`src/rtl/peak_extractor.sv`:
```
// Peak extractor: triggers on a trapezoid filter pulse, averages its flat top and
// presents amplitude, trigger timestamp and clip flag through a valid/ready result register.
module peak_extractor #(
  parameter int SIZE_FILTER_DATA = 16,
  parameter int THRESHOLD        = 100,
  parameter int HYST             = 10,
  parameter int RISE_TIME        = 4,
  parameter int FLAT_LOG2        = 2,
  parameter int TS_WIDTH         = 32
) (
  input  logic                        clk,
  input  logic                        reset,
  input  logic [SIZE_FILTER_DATA-1:0] filter_data,
  input  logic                        peak_ready,
  output logic                        peak_valid,
  output logic [SIZE_FILTER_DATA-1:0] peak_amp,
  output logic [TS_WIDTH-1:0]         peak_time,
  output logic                        peak_clip,
  output logic [7:0]                  drop_count
);

  localparam int ACC_W  = SIZE_FILTER_DATA + FLAT_LOG2;
  localparam int FCNT_W = FLAT_LOG2 + 1;

  localparam logic [SIZE_FILTER_DATA-1:0] TRIG_LVL   = SIZE_FILTER_DATA'(THRESHOLD);
  localparam logic [SIZE_FILTER_DATA-1:0] REARM_LVL  = SIZE_FILTER_DATA'(THRESHOLD - HYST);
  localparam logic [SIZE_FILTER_DATA-1:0] FULL_SCALE = '1;
  localparam logic [7:0]                  RISE_LAST  = 8'(RISE_TIME - 1);
  localparam logic [FCNT_W-1:0]           FLAT_LAST  = FCNT_W'((1 << FLAT_LOG2) - 1);

  localparam logic [1:0] ST_IDLE = 2'd0;
  localparam logic [1:0] ST_RISE = 2'd1;
  localparam logic [1:0] ST_FLAT = 2'd2;
  localparam logic [1:0] ST_FALL = 2'd3;

  // A one-sample rise means the trigger sample already completes the rise.
  localparam logic [1:0] ST_AFTER_TRIG = (RISE_TIME == 1) ? ST_FLAT : ST_RISE;

  logic [1:0]          r_state;
  logic                r_arm;
  logic [TS_WIDTH-1:0] r_ts;
  logic [TS_WIDTH-1:0] r_pend_time;
  logic [7:0]          r_rise_cnt;
  logic [FCNT_W-1:0]   r_flat_cnt;
  logic [ACC_W-1:0]    r_acc;
  logic                r_clip;

  logic                        w_low;
  logic                        w_high;
  logic                        w_trigger;
  logic                        w_flat_last;
  logic                        w_sample_clip;
  logic                        w_accept;
  logic [ACC_W-1:0]            w_sum;
  logic [SIZE_FILTER_DATA-1:0] w_avg;

  assign w_low         = (filter_data <= REARM_LVL);
  assign w_high        = (filter_data > TRIG_LVL);
  assign w_trigger     = (r_state == ST_IDLE) && r_arm && w_high;
  assign w_flat_last   = (r_state == ST_FLAT) && !w_low && (r_flat_cnt == FLAT_LAST);
  assign w_sample_clip = (filter_data == FULL_SCALE);
  assign w_accept      = !peak_valid || peak_ready;
  assign w_sum         = r_acc + ACC_W'(filter_data);
  assign w_avg         = w_sum[ACC_W-1:FLAT_LOG2];

  always_ff @(posedge clk or posedge reset) begin
    if (reset) begin
      r_ts <= '0;
    end else begin
      r_ts <= r_ts + TS_WIDTH'(1);
    end
  end

  // Event sequencer; a low sample during rise or flat abandons the event without re-arming.
  always_ff @(posedge clk or posedge reset) begin
    if (reset) begin
      r_state     <= ST_IDLE;
      r_arm       <= 1'b0;
      r_pend_time <= '0;
      r_rise_cnt  <= '0;
      r_flat_cnt  <= '0;
      r_acc       <= '0;
      r_clip      <= 1'b0;
    end else begin
      case (r_state)
        ST_IDLE: begin
          r_acc      <= '0;
          r_flat_cnt <= '0;
          r_clip     <= 1'b0;
          if (w_low) begin
            r_arm <= 1'b1;
          end else if (w_trigger) begin
            r_arm       <= 1'b0;
            r_pend_time <= r_ts;
            r_rise_cnt  <= 8'd1;
            r_state     <= ST_AFTER_TRIG;
          end
        end
        ST_RISE: begin
          if (w_low) begin
            r_state <= ST_IDLE;
          end else if (r_rise_cnt == RISE_LAST) begin
            r_state <= ST_FLAT;
          end else begin
            r_rise_cnt <= r_rise_cnt + 8'd1;
          end
        end
        ST_FLAT: begin
          if (w_low) begin
            r_state <= ST_IDLE;
          end else if (r_flat_cnt == FLAT_LAST) begin
            r_state    <= ST_FALL;
            r_acc      <= '0;
            r_flat_cnt <= '0;
            r_clip     <= 1'b0;
          end else begin
            r_acc      <= w_sum;
            r_flat_cnt <= r_flat_cnt + FCNT_W'(1);
            r_clip     <= r_clip | w_sample_clip;
          end
        end
        ST_FALL: begin
          if (w_low) begin
            r_state <= ST_IDLE;
            r_arm   <= 1'b1;
          end
        end
        default: r_state <= ST_IDLE;
      endcase
    end
  end

  // A held, unaccepted result wins over a new one; the newcomer is only counted.
  always_ff @(posedge clk or posedge reset) begin
    if (reset) begin
      peak_valid <= 1'b0;
      peak_amp   <= '0;
      peak_time  <= '0;
      peak_clip  <= 1'b0;
      drop_count <= '0;
    end else if (w_flat_last) begin
      if (w_accept) begin
        peak_valid <= 1'b1;
        peak_amp   <= w_avg;
        peak_time  <= r_pend_time;
        peak_clip  <= r_clip | w_sample_clip;
      end else if (drop_count != 8'hFF) begin
        drop_count <= drop_count + 8'd1;
      end
    end else if (peak_valid && peak_ready) begin
      peak_valid <= 1'b0;
    end
  end

endmodule

```
`config.mk`:
```
export PLATFORM = asap7
export DESIGN_NAME = peak_extractor
export DESIGN_NICKNAME = d
export VERILOG_FILES = /design/src/rtl/peak_extractor.sv
export SDC_FILE = /design/constraint.sdc
export NUM_CORES = 1
export LEC_CHECK = 0
export BUFFER_PORTS_ARGS = -buffer_cell BUFx4_ASAP7_75t_R
export CAP_MARGIN = 20
export CORE_ASPECT_RATIO = 0.9
export CORE_MARGIN = 1
export CORE_UTILIZATION = 53
export CORNER = WC
export CTS_BUF_LIST = BUFx4_ASAP7_75t_R BUFx8_ASAP7_75t_R
export DETAILED_ROUTE_END_ITERATION = 8
export GPL_TIMING_DRIVEN = 0
export PLACE_DENSITY = 0.81
export SETUP_SLACK_MARGIN = 2.0
export SYNTH_ARGS = -nofsm -noshare
export SYNTH_HDL_FRONTEND = slang
export SYNTH_SLANG_ARGS = --single-unit
```
`constraint.sdc`:
```
# times in ps, capacitances in fF
create_clock -name clk -period 950 [get_ports clk]
set_clock_uncertainty 10 [all_clocks]
set_input_delay 95 -clock clk [delete_from_list [all_inputs] [get_ports clk]]
set_output_delay 95 -clock clk [all_outputs]
set_load 5 [all_outputs]
```
# Word-level counts from Yosys, hierarchy flattened
# Index checks and enable logic that the tools add are counted.
# Widths: inputs -> output; s select.
# totals
regBits	155
elab_cells	90
inputBits	19
output_inout_bits	58
# op_classes
order_cmp	2
bitwise	3
muxes	29
reduce_logical	21
n_eq_ne	17
n_addsub	5
# ops
op	n
$mux 18	2
$pmux 18 s2	1
$add 32x1->32 const B	1
$mux 8	4
$add 18x16->18	1
$add 8x1->8 const B	2
$eq 16x16->1 const B	1
$gt 16x7->1 const B	1
$le 16x7->1 const B	1
$pmux 8 s2	1
$mux 2	7
$ne 2x2->1 const B	6
$reduce_and 5->1	2
$reduce_and 3->1	3
$eq 8x2->1 const B	1
$mux 1	8
$ne 8x8->1 const B	1
$pmux 2 s4	1
$reduce_bool 2->1	4
$mux 3	2
$ne 3x3->1 const B	2
$pmux 3 s2	1
$reduce_and 2->1	3
$logic_and 1x1->1	5
other kinds (12)	16

# Longest topological paths before layout
# Gate-level depths: netlist of the first run.
# depth
depth_word	6
depth_mapped	10
mapped_depth_nobuf	7

# Least setup slack after synthesis of the first run
# OpenSTA, ideal clock, no wires.
# synth_timing
path_kind	register -> register
from	register r_ts[0]
to	register r_ts[31]
required_time_ps	905.7
arrival_ps	667.6
stages_incl_launch_ff	8
synth_period_minus_slack_ps	711.8
setup_ps	34.3
n_path_buf	0
setup_slack_ps	238.2
cell_sequence	DFFASRHQNx1 > OR5x2 > OR4x2 > OR5x2 > OR4x2 > OR4x2 > OR3x1 > XOR2x2
# synth_via
elab_chain_cells	1
# synth_rtl
item	line	source
start: declaration	41	logic [TS_WIDTH-1:0] r_ts;
start signal: assignment	70	r_ts <= r_ts + TS_WIDTH'(1);
$add 32x1->32	70	
# No other way between the ends.
# A chain may end at the register's enable or synchronous reset.

# Final worst setup path of the first run
# Ends and elaborated chain as after synthesis.

==> results of run 1 <==
==> kinds of logic after synthesis <==
logic type / Yosys count / share of synthesized area, %
DFF: 155 / 47.5
buffers and inverters: 140 / 5.83
AOI/OAI and AO/OA: 202 / 19.9
adders and majority gates: 7 / 0.743
xor gates and xnor gates: 57 / 7.40
other: 1 / 0.0354
and+or+nand+nor: 249 / 18.6
==> layout by cell type (no fill, tap or decap), types with 6 or more instances in the layout <==
cell / Yosys / final
DFFASRHQNx1: 155 / 155
TIEHIx1: 1 / 155
INVx1: 103 / 102
BUFx4: 0 / 74
AND2x2: 73 / 73
NAND2x1: 51 / 51
OA21x2: 48 / 48
AOI21x1: 42 / 42
BUFx2: 37 / 38
OR3x1: 35 / 35
XNOR2x2: 30 / 30
AND3x1: 29 / 29
AO21x1: 29 / 29
XOR2x2: 27 / 27
OAI21x1: 25 / 25
BUFx8: 0 / 18
OR2x2: 12 / 12
AND4x1: 12 / 12
NOR2x1: 10 / 10
AO22x1: 9 / 9
AO31x2: 9 / 9
OA211x2: 8 / 8
MAJx2: 7 / 7
AO32x1: 7 / 7
OA31x2: 6 / 6
AOI22x1: 6 / 6
==> state kept, by name, summed over array words and instances, names as in the netlist <==
| register | cells |
|---|---|
| r_acc | 18 |
| drop_count | 8 |
| r_ts | 32 |
| r_pend_time | 32 |
| peak_time | 32 |
| r_flat_cnt | 3 |
| r_rise_cnt | 8 |
| peak_clip | 1 |
| r_arm | 1 |
| r_state | 2 |
| peak_amp | 16 |
| peak_valid | 1 |
| r_clip | 1 |
==> routing by layer <==
metal,track usage [%],vias to the layer above
M4,2.76,52
M1,-,3062
M3,18.1,499
M2,24.6,4616
M5,1.88,0
M7,0,-
M6,0,0
==> layout make-up <==
| type | count | area share [%] |
|---|---|---|
| well taps | 106 | 2.10 |
| repair buffers | 77 | 5.92 |
| inverters | 103 | 3.09 |
| tie cells | 155 | 4.61 |
| flip-flops and latches | 155 | 40.0 |
| clock buffers | 20 | 2.28 |
| plain buffers | 37 | 1.83 |
| multi-input cells | 515 | 39.2 |
| clock inverters | 12 | 1.02 |
==> worst paths after layout <==
path | start | end
max | r_ts[0] | r_ts[31]
min | reset | drop_count[1]
max reg2reg | r_ts[0] | r_ts[31]
min reg2reg | r_ts[31] | r_pend_time[31]
max in group asynchronous | reset | peak_time[1]
min in group clk | peak_ready | peak_valid
==> power by group through the flow <==
| stage | registers, mW | clock network [mW] | logic [mW] |
|---|---|---|---|
| finish | 0.240 | 0.118 | 0.383 |
| global route | 0.243 | 0.124 | 0.399 |
| CTS | 0.240 | 0.119 | 0.383 |
| detailed placement | 0.243 | 0 | 0.382 |
| global placement | 0.244 | 0 | 0.376 |
| floorplan | 0.240 | 0 | 0.305 |
==> timing repair <==
| item | in CTS | in global routing |
|---|---|---|
| resized for setup | 0 | 0 |
| setup buffers | 0 | 0 |
| hold buffers | 1 | 0 |
| endpoints found under the hold margin | 14 | 0 |
==> worst min-delay path, delay by kind of cell <==
kind     cells  cell delay, ps
buf+inv      3              92
==> results.yml, run 1 <==
critical_path:
  path_buf_inv: 0
  worstSetupEndpointType: "flop"
  cp_top_family: "simple AND/OR/NAND/NOR gates"
  r2r_slack_ps: 200
  cp_num_cells: 7
  max_stage_delay_ps: 128
  cp.required_ps: 1025
  crit_slowest_cell: "DFFASRHQNx1"
  critPathMaxFanout: 6
  arrival_ps: 825
  crit_chain: "OR5x2 -> OR4x2 -> OR5x2 -> OR4x2 -> OR4x2 -> OR3x1 -> XOR2x2"
  crit_top_cell: "OR4x2"
  crit_type: "flop to flop"
  start_kind: "flop"
  reg2reg_depth: 7
layout:
  antennaDiodeCount: 0
  drive_gt1_share_pct: 35.2
  nNetsFinal: 1080
  fin_area_um2: 147
  nFillCells: 1146
  multiInputGateArea_um2: 57.6
  utilization_pct: 64.1
  regArea_um2: 58.8
  finalNonFillerCells: 1180
  area_delta_synth_final_pct: 19.0
timing:
  slew_viol_final: 0
  max_slew_margin_pct: 68.1
  fmax_mhz: 1330
  period_needed_ps: 750
  tightest_slew_ps: 102
  fin_ws_ps: 200
  tns_ps: 0
  period_share_pct: 79.0
  hold_viol: 0
  whs_ps: 16.9
  report.final.setup_viol: 0
  rsz0062_at_grt: "no"
power:
  max-vdd-ir-drop_uv: 2710
  p_per_area_nw_per_um2: 5040
  power_mw: 0.741
  clkPwrFrac_pct: 16.0
  power_frac_seq_pct: 32.4
  internal_power_mw: 0.451
  p_sw_share_pct: 38.9
  p_leak_nw: 1430
  p_switching_mw: 0.289
  comb_power_share_pct: 51.6
logic_synthesis:
  avgSynthCellArea_um2: 0.152
  ys_types: 36
  yosys_warnings: 1
  synth_area_leaders: "DFFASRHQNx1, AND2x2, AOI21x1"
  synth.largest_area_cell: "DFFASRHQNx1"
  synth.top_cells.by_count: "DFFASRHQNx1, INVx1, AND2x2, NAND2x1, OA21x2"
  netlist.area_leader.share_pct: 47.5
  yosysSeqAreaShare_pct: 47.5
  synth_area_um2: 124
  synthArstFlopShare_pct: 100
  ys.flop_type: "DFFASRHQNx1"
  ys_seq_elements: 155
  synth.most_common_cell: "DFFASRHQNx1"
  synthCells: 811
hold_path:
  hold_class: "input pin to async pin"
drt:
  dr.pass1.iters: 4
  wirelength_mm: 2.30
  wl_m2_um: 918
  m4_length_um: 248
  m3WireLength_mm: 1.09
  top_layer: "M5"
  detail_route.vias_per_cell: 6.97
  via_count: 8229
  route.detailed.drc: 0
  drt_iter0_drc: 230
  wl_per_cell_um: 1.95
  ant_nets: 0
die:
  num_rows: 53
  boundaryPins: 77
  start_util_pct: 53.9
  die_area_um2: 298
  die_y_um: 16.5
  core_area_um2: 230
  die_w_um: 18.1
clock_tree:
  clk_latency_ps: 118
  cts_tree: "done"
  clockBufferDepth: 2
  htreeDepth: 4
  clock_sinks: 155
  ctsRootBufferMaster: "BUFx4"
  numCtsBuffers: 17
  clk_pin_slew_ps: 30
placement:
  gp_congestion: 0.584
  port-buffer-count: 72
  dp_slack_ps: 209
  dpl.cell_count: 1147
  dp_hpwl_mm: 1.72
  placed_area_um2: 142
global_route:
  grtUsageTotal_pct: 9.60
  grt_pass1_wl_mm: 3.69
  grt-ovfl-total: 0
  grt_max_degree: 38
  grt_pass1_vias: 7432
run_status:
  status: "finished clean"
run:
  cap_violations: 0
(Power assumes the default switching activity.)
==> run 2, diff against run 1 <==
- ABC_AREA: unset -> 1
- clock period: 950 -> 700 ps (I/O delays scaled with it)
==> run 2 against run 1 <==
- total power decreased by 43%
- non-clock buffer count fell by 10
- via count fell by 3.3%
- largest power group is now clock
- critical path depth is 1 higher
- clock power up 38%
==> results.yml, run 2 <==
run_status:
  status: "finished clean"
logic_synthesis:
  synth_area_um2: 125
  synth.largest_area_cell: "DFFASRHQNx1"
  synth.most_common_cell: "INVx1"
  yosys_warnings: 1
  avgSynthCellArea_um2: 0.143
  netlist.area_leader.share_pct: 47.1
  synthCells: 871
  ys.flop_type: "DFFASRHQNx1"
  ys_types: 31
  synthArstFlopShare_pct: 100
  synth.top_cells.by_count: "INVx1, DFFASRHQNx1, NOR2x1, AO21x1, NAND2x1"
  synth_area_leaders: "DFFASRHQNx1, NOR2x1, XOR2x2"
  yosysSeqAreaShare_pct: 47.1
  ys_seq_elements: 155
layout:
  antennaDiodeCount: 0
  nNetsFinal: 1142
  drive_gt1_share_pct: 21.6
  top_regs: "peak_time: 32 flops, r_pend_time: 32 flops, r_ts: 32 flops"
  area_delta_synth_final_pct: 19.5
  mostFrequentLayoutCells: "INVx1, DFFASRHQNx1, TIEHIx1"
power:
  max-vdd-ir-drop_uv: 1480
  p_leak_nw: 1520
  p_per_area_nw_per_um2: 2840
  power_mw: 0.423
run:
  cap_violations: 0
global_route:
  m3_usage_pct: 17.3
  use_m4_pct: 2.39
  grt-ovfl-total: 0
  grt_max_degree: 54
  busiest_layer: "M2"
  grt_pass1_vias: 7333
  grtUsageTotal_pct: 9.09
  use_m2_pct: 23.3
  grt_pass1_wl_mm: 3.61
critical_path:
  start_kind: "flop"
  cp.required_ps: 771
  critPathMaxFanout: 10
  worstSetupEndpointType: "flop"
  arrival_ps: 605
  crit_type: "flop to flop"
timing:
  period_share_pct: 76.3
  fmax_mhz: 1870
  report.final.setup_viol: 0
  period_needed_ps: 534
  tns_ps: 0
  max_slew_margin_pct: 48.4
  rsz0062_at_grt: "no"
  tightest_slew_ps: 165
  slew_viol_final: 0
  hold_viol: 0
hold_path:
  hold_class: "input pin to async pin"
clock_tree:
  clk_latency_ps: 120
  clk_pin_slew_ps: 28
  cts_tree: "done"
  clockBufferDepth: 2
  ctsRootBufferMaster: "BUFx4"
  numCtsBuffers: 17
  htreeDepth: 4
  clock_sinks: 155
die:
  die_w_um: 18.2
  boundaryPins: 77
  die_area_um2: 301
  die_y_um: 16.6
  core_area_um2: 231
  start_util_pct: 54.0
  num_rows: 53
drt:
  m4_length_um: 189
  drt_iter0_drc: 181
  dr.pass1.iters: 6
  route.detailed.drc: 0
  via_count: 7954
  detail_route.vias_per_cell: 6.40
  ant_nets: 0
  m3WireLength_mm: 1.07
  wirelength_mm: 2.18
  wl_per_cell_um: 1.76
  wl_m2_um: 880
placement:
  dp_hpwl_mm: 1.63
  port-buffer-count: 75
  gp_congestion: 0.557
run 2: cells by family (layout without fill, tap and decap cells):
group	count (synthesis)	after routing	synth area share (%)
other	1	155	0.0350
buffers and inverters	184	295	7.55
adder cells (fa/ha/maj)	1	1	0.105
XOR/XNOR	70	70	8.99
flip-flops	155	155	47.1
AND/OR/NAND/NOR	266	266	19.9
AO/OA/AOI/OAI	194	194	16.4
run 2: routing by layer:
| layer | vias to the layer above | part of all wire [%] |
|---|---|---|
| M7 | - | 0 |
| M2 | 4434 | 40 |
| M4 | 57 | 8.7 |
| M1 | 3054 | - |
| M3 | 409 | 49 |
| M6 | 0 | 0 |
| M5 | 0 | 1.9 |
run 2: per-stage QoR:
| stage | worst slack, ps | util [%] | hold WS, ps | cell area, µm² | std cells |
|---|---|---|---|---|---|
| 6_report | 166 | 64.6 | 5.48 | 149 | 1242 |
| 3_5_place_dp | 170 | 62.0 | 72.6 | 143 | 1208 |
| 5_1_grt | 142 | 64.6 | 1.79 | 149 | 1242 |
| 4_1_cts | 165 | 64.6 | 3.19 | 149 | 1242 |
| 3_3_place_gp | 118 | 61.6 | 72.0 | 142 | 1206 |
| 2_1_floorplan | 220 | - | 67.9 | 132 | 1025 |
run 2: worst paths after layout:
check / startpoint / to / slack (ps) / cells after the start
worst max-delay path: r_state[1] / r_rise_cnt[5] / 166 / 8
worst min-delay path: reset / peak_time[22] / 5 / 3
worst max register to register: r_state[1] / r_rise_cnt[5] / 166 / 8
worst min register to register: r_flat_cnt[2] / r_flat_cnt[2] / 74 / 1
max in group asynchronous: reset / r_rise_cnt[4] / 537 / 4
min in group clk: peak_ready / peak_valid / 6 / 4
run 2: layout make-up:
| cell class | count | area, µm² |
|---|---|---|
| Multi-Input combinational cell | 531 | 56.6 |
| Sequential cell | 155 | 58.8 |
| Buffer | 25 | 2.43 |
| Clock buffer | 17 | 2.90 |
| Tie cell | 155 | 6.78 |
| Timing Repair Buffer | 79 | 8.68 |
| Tap cell | 106 | 3.09 |
| Fill cell | 1144 | 81.9 |
| Clock inverter | 15 | 2.81 |
| Inverter | 159 | 7.07 |
run 2: critical path, stage by stage (launching register included):
cell,delay (ps)
DFFASRHQNx1,122
INVx1,56
NOR2x1,47
INVx1,62
NOR2x1,46
NAND2x1,53
NAND2x1,36
BUFx6f,42
OAI21x1,22
run 2: what timing repair did:
| action | CTS | global route |
|---|---|---|
| hold buffers | 2 | 0 |
| gates resized for setup | 0 | 0 |
| hold endpoints to repair | 50 | 0 |
| setup buffers | 0 | 0 |
run 2: power breakdown:
part           switching (mW)  internal (mW)  total [mW]  leakage [nW]
combinational          0.0596         0.0395       0.100          1110
sequential            0.00975          0.151       0.161           322
clock                  0.0883         0.0742       0.163          81.5
total                   0.158          0.264       0.423          1520
==> run 3, diff against run 2 <==
- ABC_AREA: 1 -> 0
- clock period: 700 -> 520 ps (I/O delays scaled with it)
==> run 3 against run 2 <==
- the flow now finishes with violations (setup timing)
- clock-buffer cell count did not move
- flip-flop and latch count did not move
- non-clock buffer count rose by 45
- critical path depth fell by 1
- routed wire length rose by 7.7%
- worst setup slack got worse by 300 ps
==> results.yml, run 3 (same netlist as run 1, synthesis figures left out) <==
drt:
  drt_iter0_drc: 165
  wl_per_cell_um: 1.93
  dr.pass1.iters: 4
  ant_nets: 0
  route.detailed.drc: 0
  via_count: 8545
  wirelength_mm: 2.35
  m3WireLength_mm: 1.13
  detail_route.vias_per_cell: 7.03
  wl_m2_um: 894
  m4_length_um: 253
die:
  boundaryPins: 77
  die_y_um: 16.5
  start_util_pct: 53.9
  num_rows: 53
  die_w_um: 18.1
  die_area_um2: 298
  core_area_um2: 230
placement:
  gp_congestion: 0.590
  dpl.cell_count: 1146
  port-buffer-count: 72
  dp_hpwl_mm: 1.73
run_status:
  status: "finished with violations"
  violations: "setup timing"
layout:
  nNetsFinal: 1115
  antennaDiodeCount: 0
  drive_gt1_share_pct: 37.6
  mostFrequentLayoutCells: "DFFASRHQNx1, TIEHIx1, INVx1"
  top_regs: "peak_time: 32 flops, r_pend_time: 32 flops, r_ts: 32 flops"
  area_delta_synth_final_pct: 21.7
  finalNonFillerCells: 1215
power:
  internal_power_mw: 0.827
  p_sw_share_pct: 39.4
  power_frac_seq_pct: 31.8
  clkPwrFrac_pct: 16.0
  max-vdd-ir-drop_uv: 4790
  p_switching_mw: 0.539
  comb_power_share_pct: 52.1
  p_leak_nw: 1510
  p_per_area_nw_per_um2: 9090
clock_tree:
  numCtsBuffers: 17
  ctsRootBufferMaster: "BUFx4"
  cts_tree: "done"
  clk_latency_ps: 119
  htreeDepth: 4
  clock_sinks: 155
  clockBufferDepth: 2
  clk_pin_slew_ps: 29
timing:
  period_needed_ps: 657
  tns_ps: -1387
  report.final.setup_viol: 18
  fin_ws_ps: -137
  tightest_slew_ps: 113
  max_slew_margin_pct: 64.8
  rsz0062_at_grt: "yes"
  period_share_pct: 126
  whs_ps: 8.42
  fmax_mhz: 1520
  hold_viol: 0
  slew_viol_final: 0
hold_path:
  hold_class: "input pin to flop"
critical_path:
  critPathMaxFanout: 2
  worstSetupEndpointType: "flop"
  r2r_slack_ps: -137
  start_kind: "flop"
  arrival_ps: 733
  crit_type: "flop to flop"
  cp.required_ps: 596
global_route:
  grt-ovfl-total: 0
  grt_max_degree: 45
  grt_pass1_wl_mm: 3.80
  grtUsageTotal_pct: 9.84
  grt_pass1_vias: 7651
run:
  cap_violations: 0
[run 3: changes by cell type in the layout (fill, tap and decap cells not counted), sizes merged, moves of 18 or more]
| cell | delta |
|---|---|
| NOR2 | -116 |
| AO21 | -57 |
| AND2 | +55 |
| INV | -54 |
| BUF | +45 |
| OA21 | +44 |
| OAI21 | -39 |
| XOR2 | -31 |
| OR3 | +28 |
| NAND2 | -23 |
| XNOR2 | +18 |
[run 3: cell type report]
| cell class | count | area (µm²) |
|---|---|---|
| plain buffers | 37 | 2.93 |
| flip-flops and latches | 155 | 58.8 |
| fillers | 1079 | 79.0 |
| well taps | 106 | 3.09 |
| clock inverters | 15 | 2.45 |
| multi-input cells | 515 | 57.7 |
| repair buffers | 112 | 11.3 |
| inverters | 103 | 4.59 |
| clock buffers | 17 | 2.90 |
| tie cells | 155 | 6.78 |
[run 3: through the flow]
stage               cell area (µm²)  utilization [%]  setup slack, ps  total power, mW
floorplan                       130                -             -191            0.994
global placement                141             61.4             -219             1.13
detailed placement              142             61.8             -224             1.14
CTS                             149             65.0             -138             1.36
global route                    150             65.6             -144             1.41
finish                          150             65.6             -137             1.37
[run 3: final timing paths]
| check | from | to | cells after the start |
|---|---|---|---|
| max in group asynchronous | reset | r_pend_time[1] | 6 |
| worst min register to register | r_ts[25] | r_pend_time[25] | 1 |
| worst max register to register | r_ts[3] | r_ts[31] | 7 |
| worst max-delay path | r_ts[3] | r_ts[31] | 7 |
| worst min-delay path | filter_data[0] | r_acc[0] | 4 |
| min in group asynchronous | reset | peak_time[19] | 4 |
[run 3: worst max-delay path, cell delays in order, from the launching register on]
cell and delay (ps):
DFFASRHQNx1 98, OR5x2 93, OR4x2 77, OR5x2 91
OR4x2 75, OR4x2 75, OR3x1 53, XOR2x2 53
[run 3: metal layers]
layer / share of wire, % / up-vias / global-route usage (%)
M7: 0 / - / 0
M6: 0 / 0 / 0
M5: 2.8 / 0 / 2.61
M4: 11 / 70 / 2.66
M3: 48 / 532 / 18.7
M2: 38 / 4811 / 24.5
M1: - / 3132 / -
[run 3: repair_timing]
action,CTS,global route
pin swaps,11,11
gates resized for setup,8,14
hold buffers,4,1
hold endpoints to repair,45,1
setup endpoints to repair,61,52
setup buffers,19,13
[run 3: power groups by stage]
stage	Combinational (mW)	Sequential [mW]	Clock [mW]
after floorplan	0.557	0.437	0
after global placement	0.686	0.444	0
after detailed placement	0.695	0.444	0
after CTS	0.707	0.436	0.221
after global routing	0.743	0.441	0.231
final	0.713	0.435	0.219
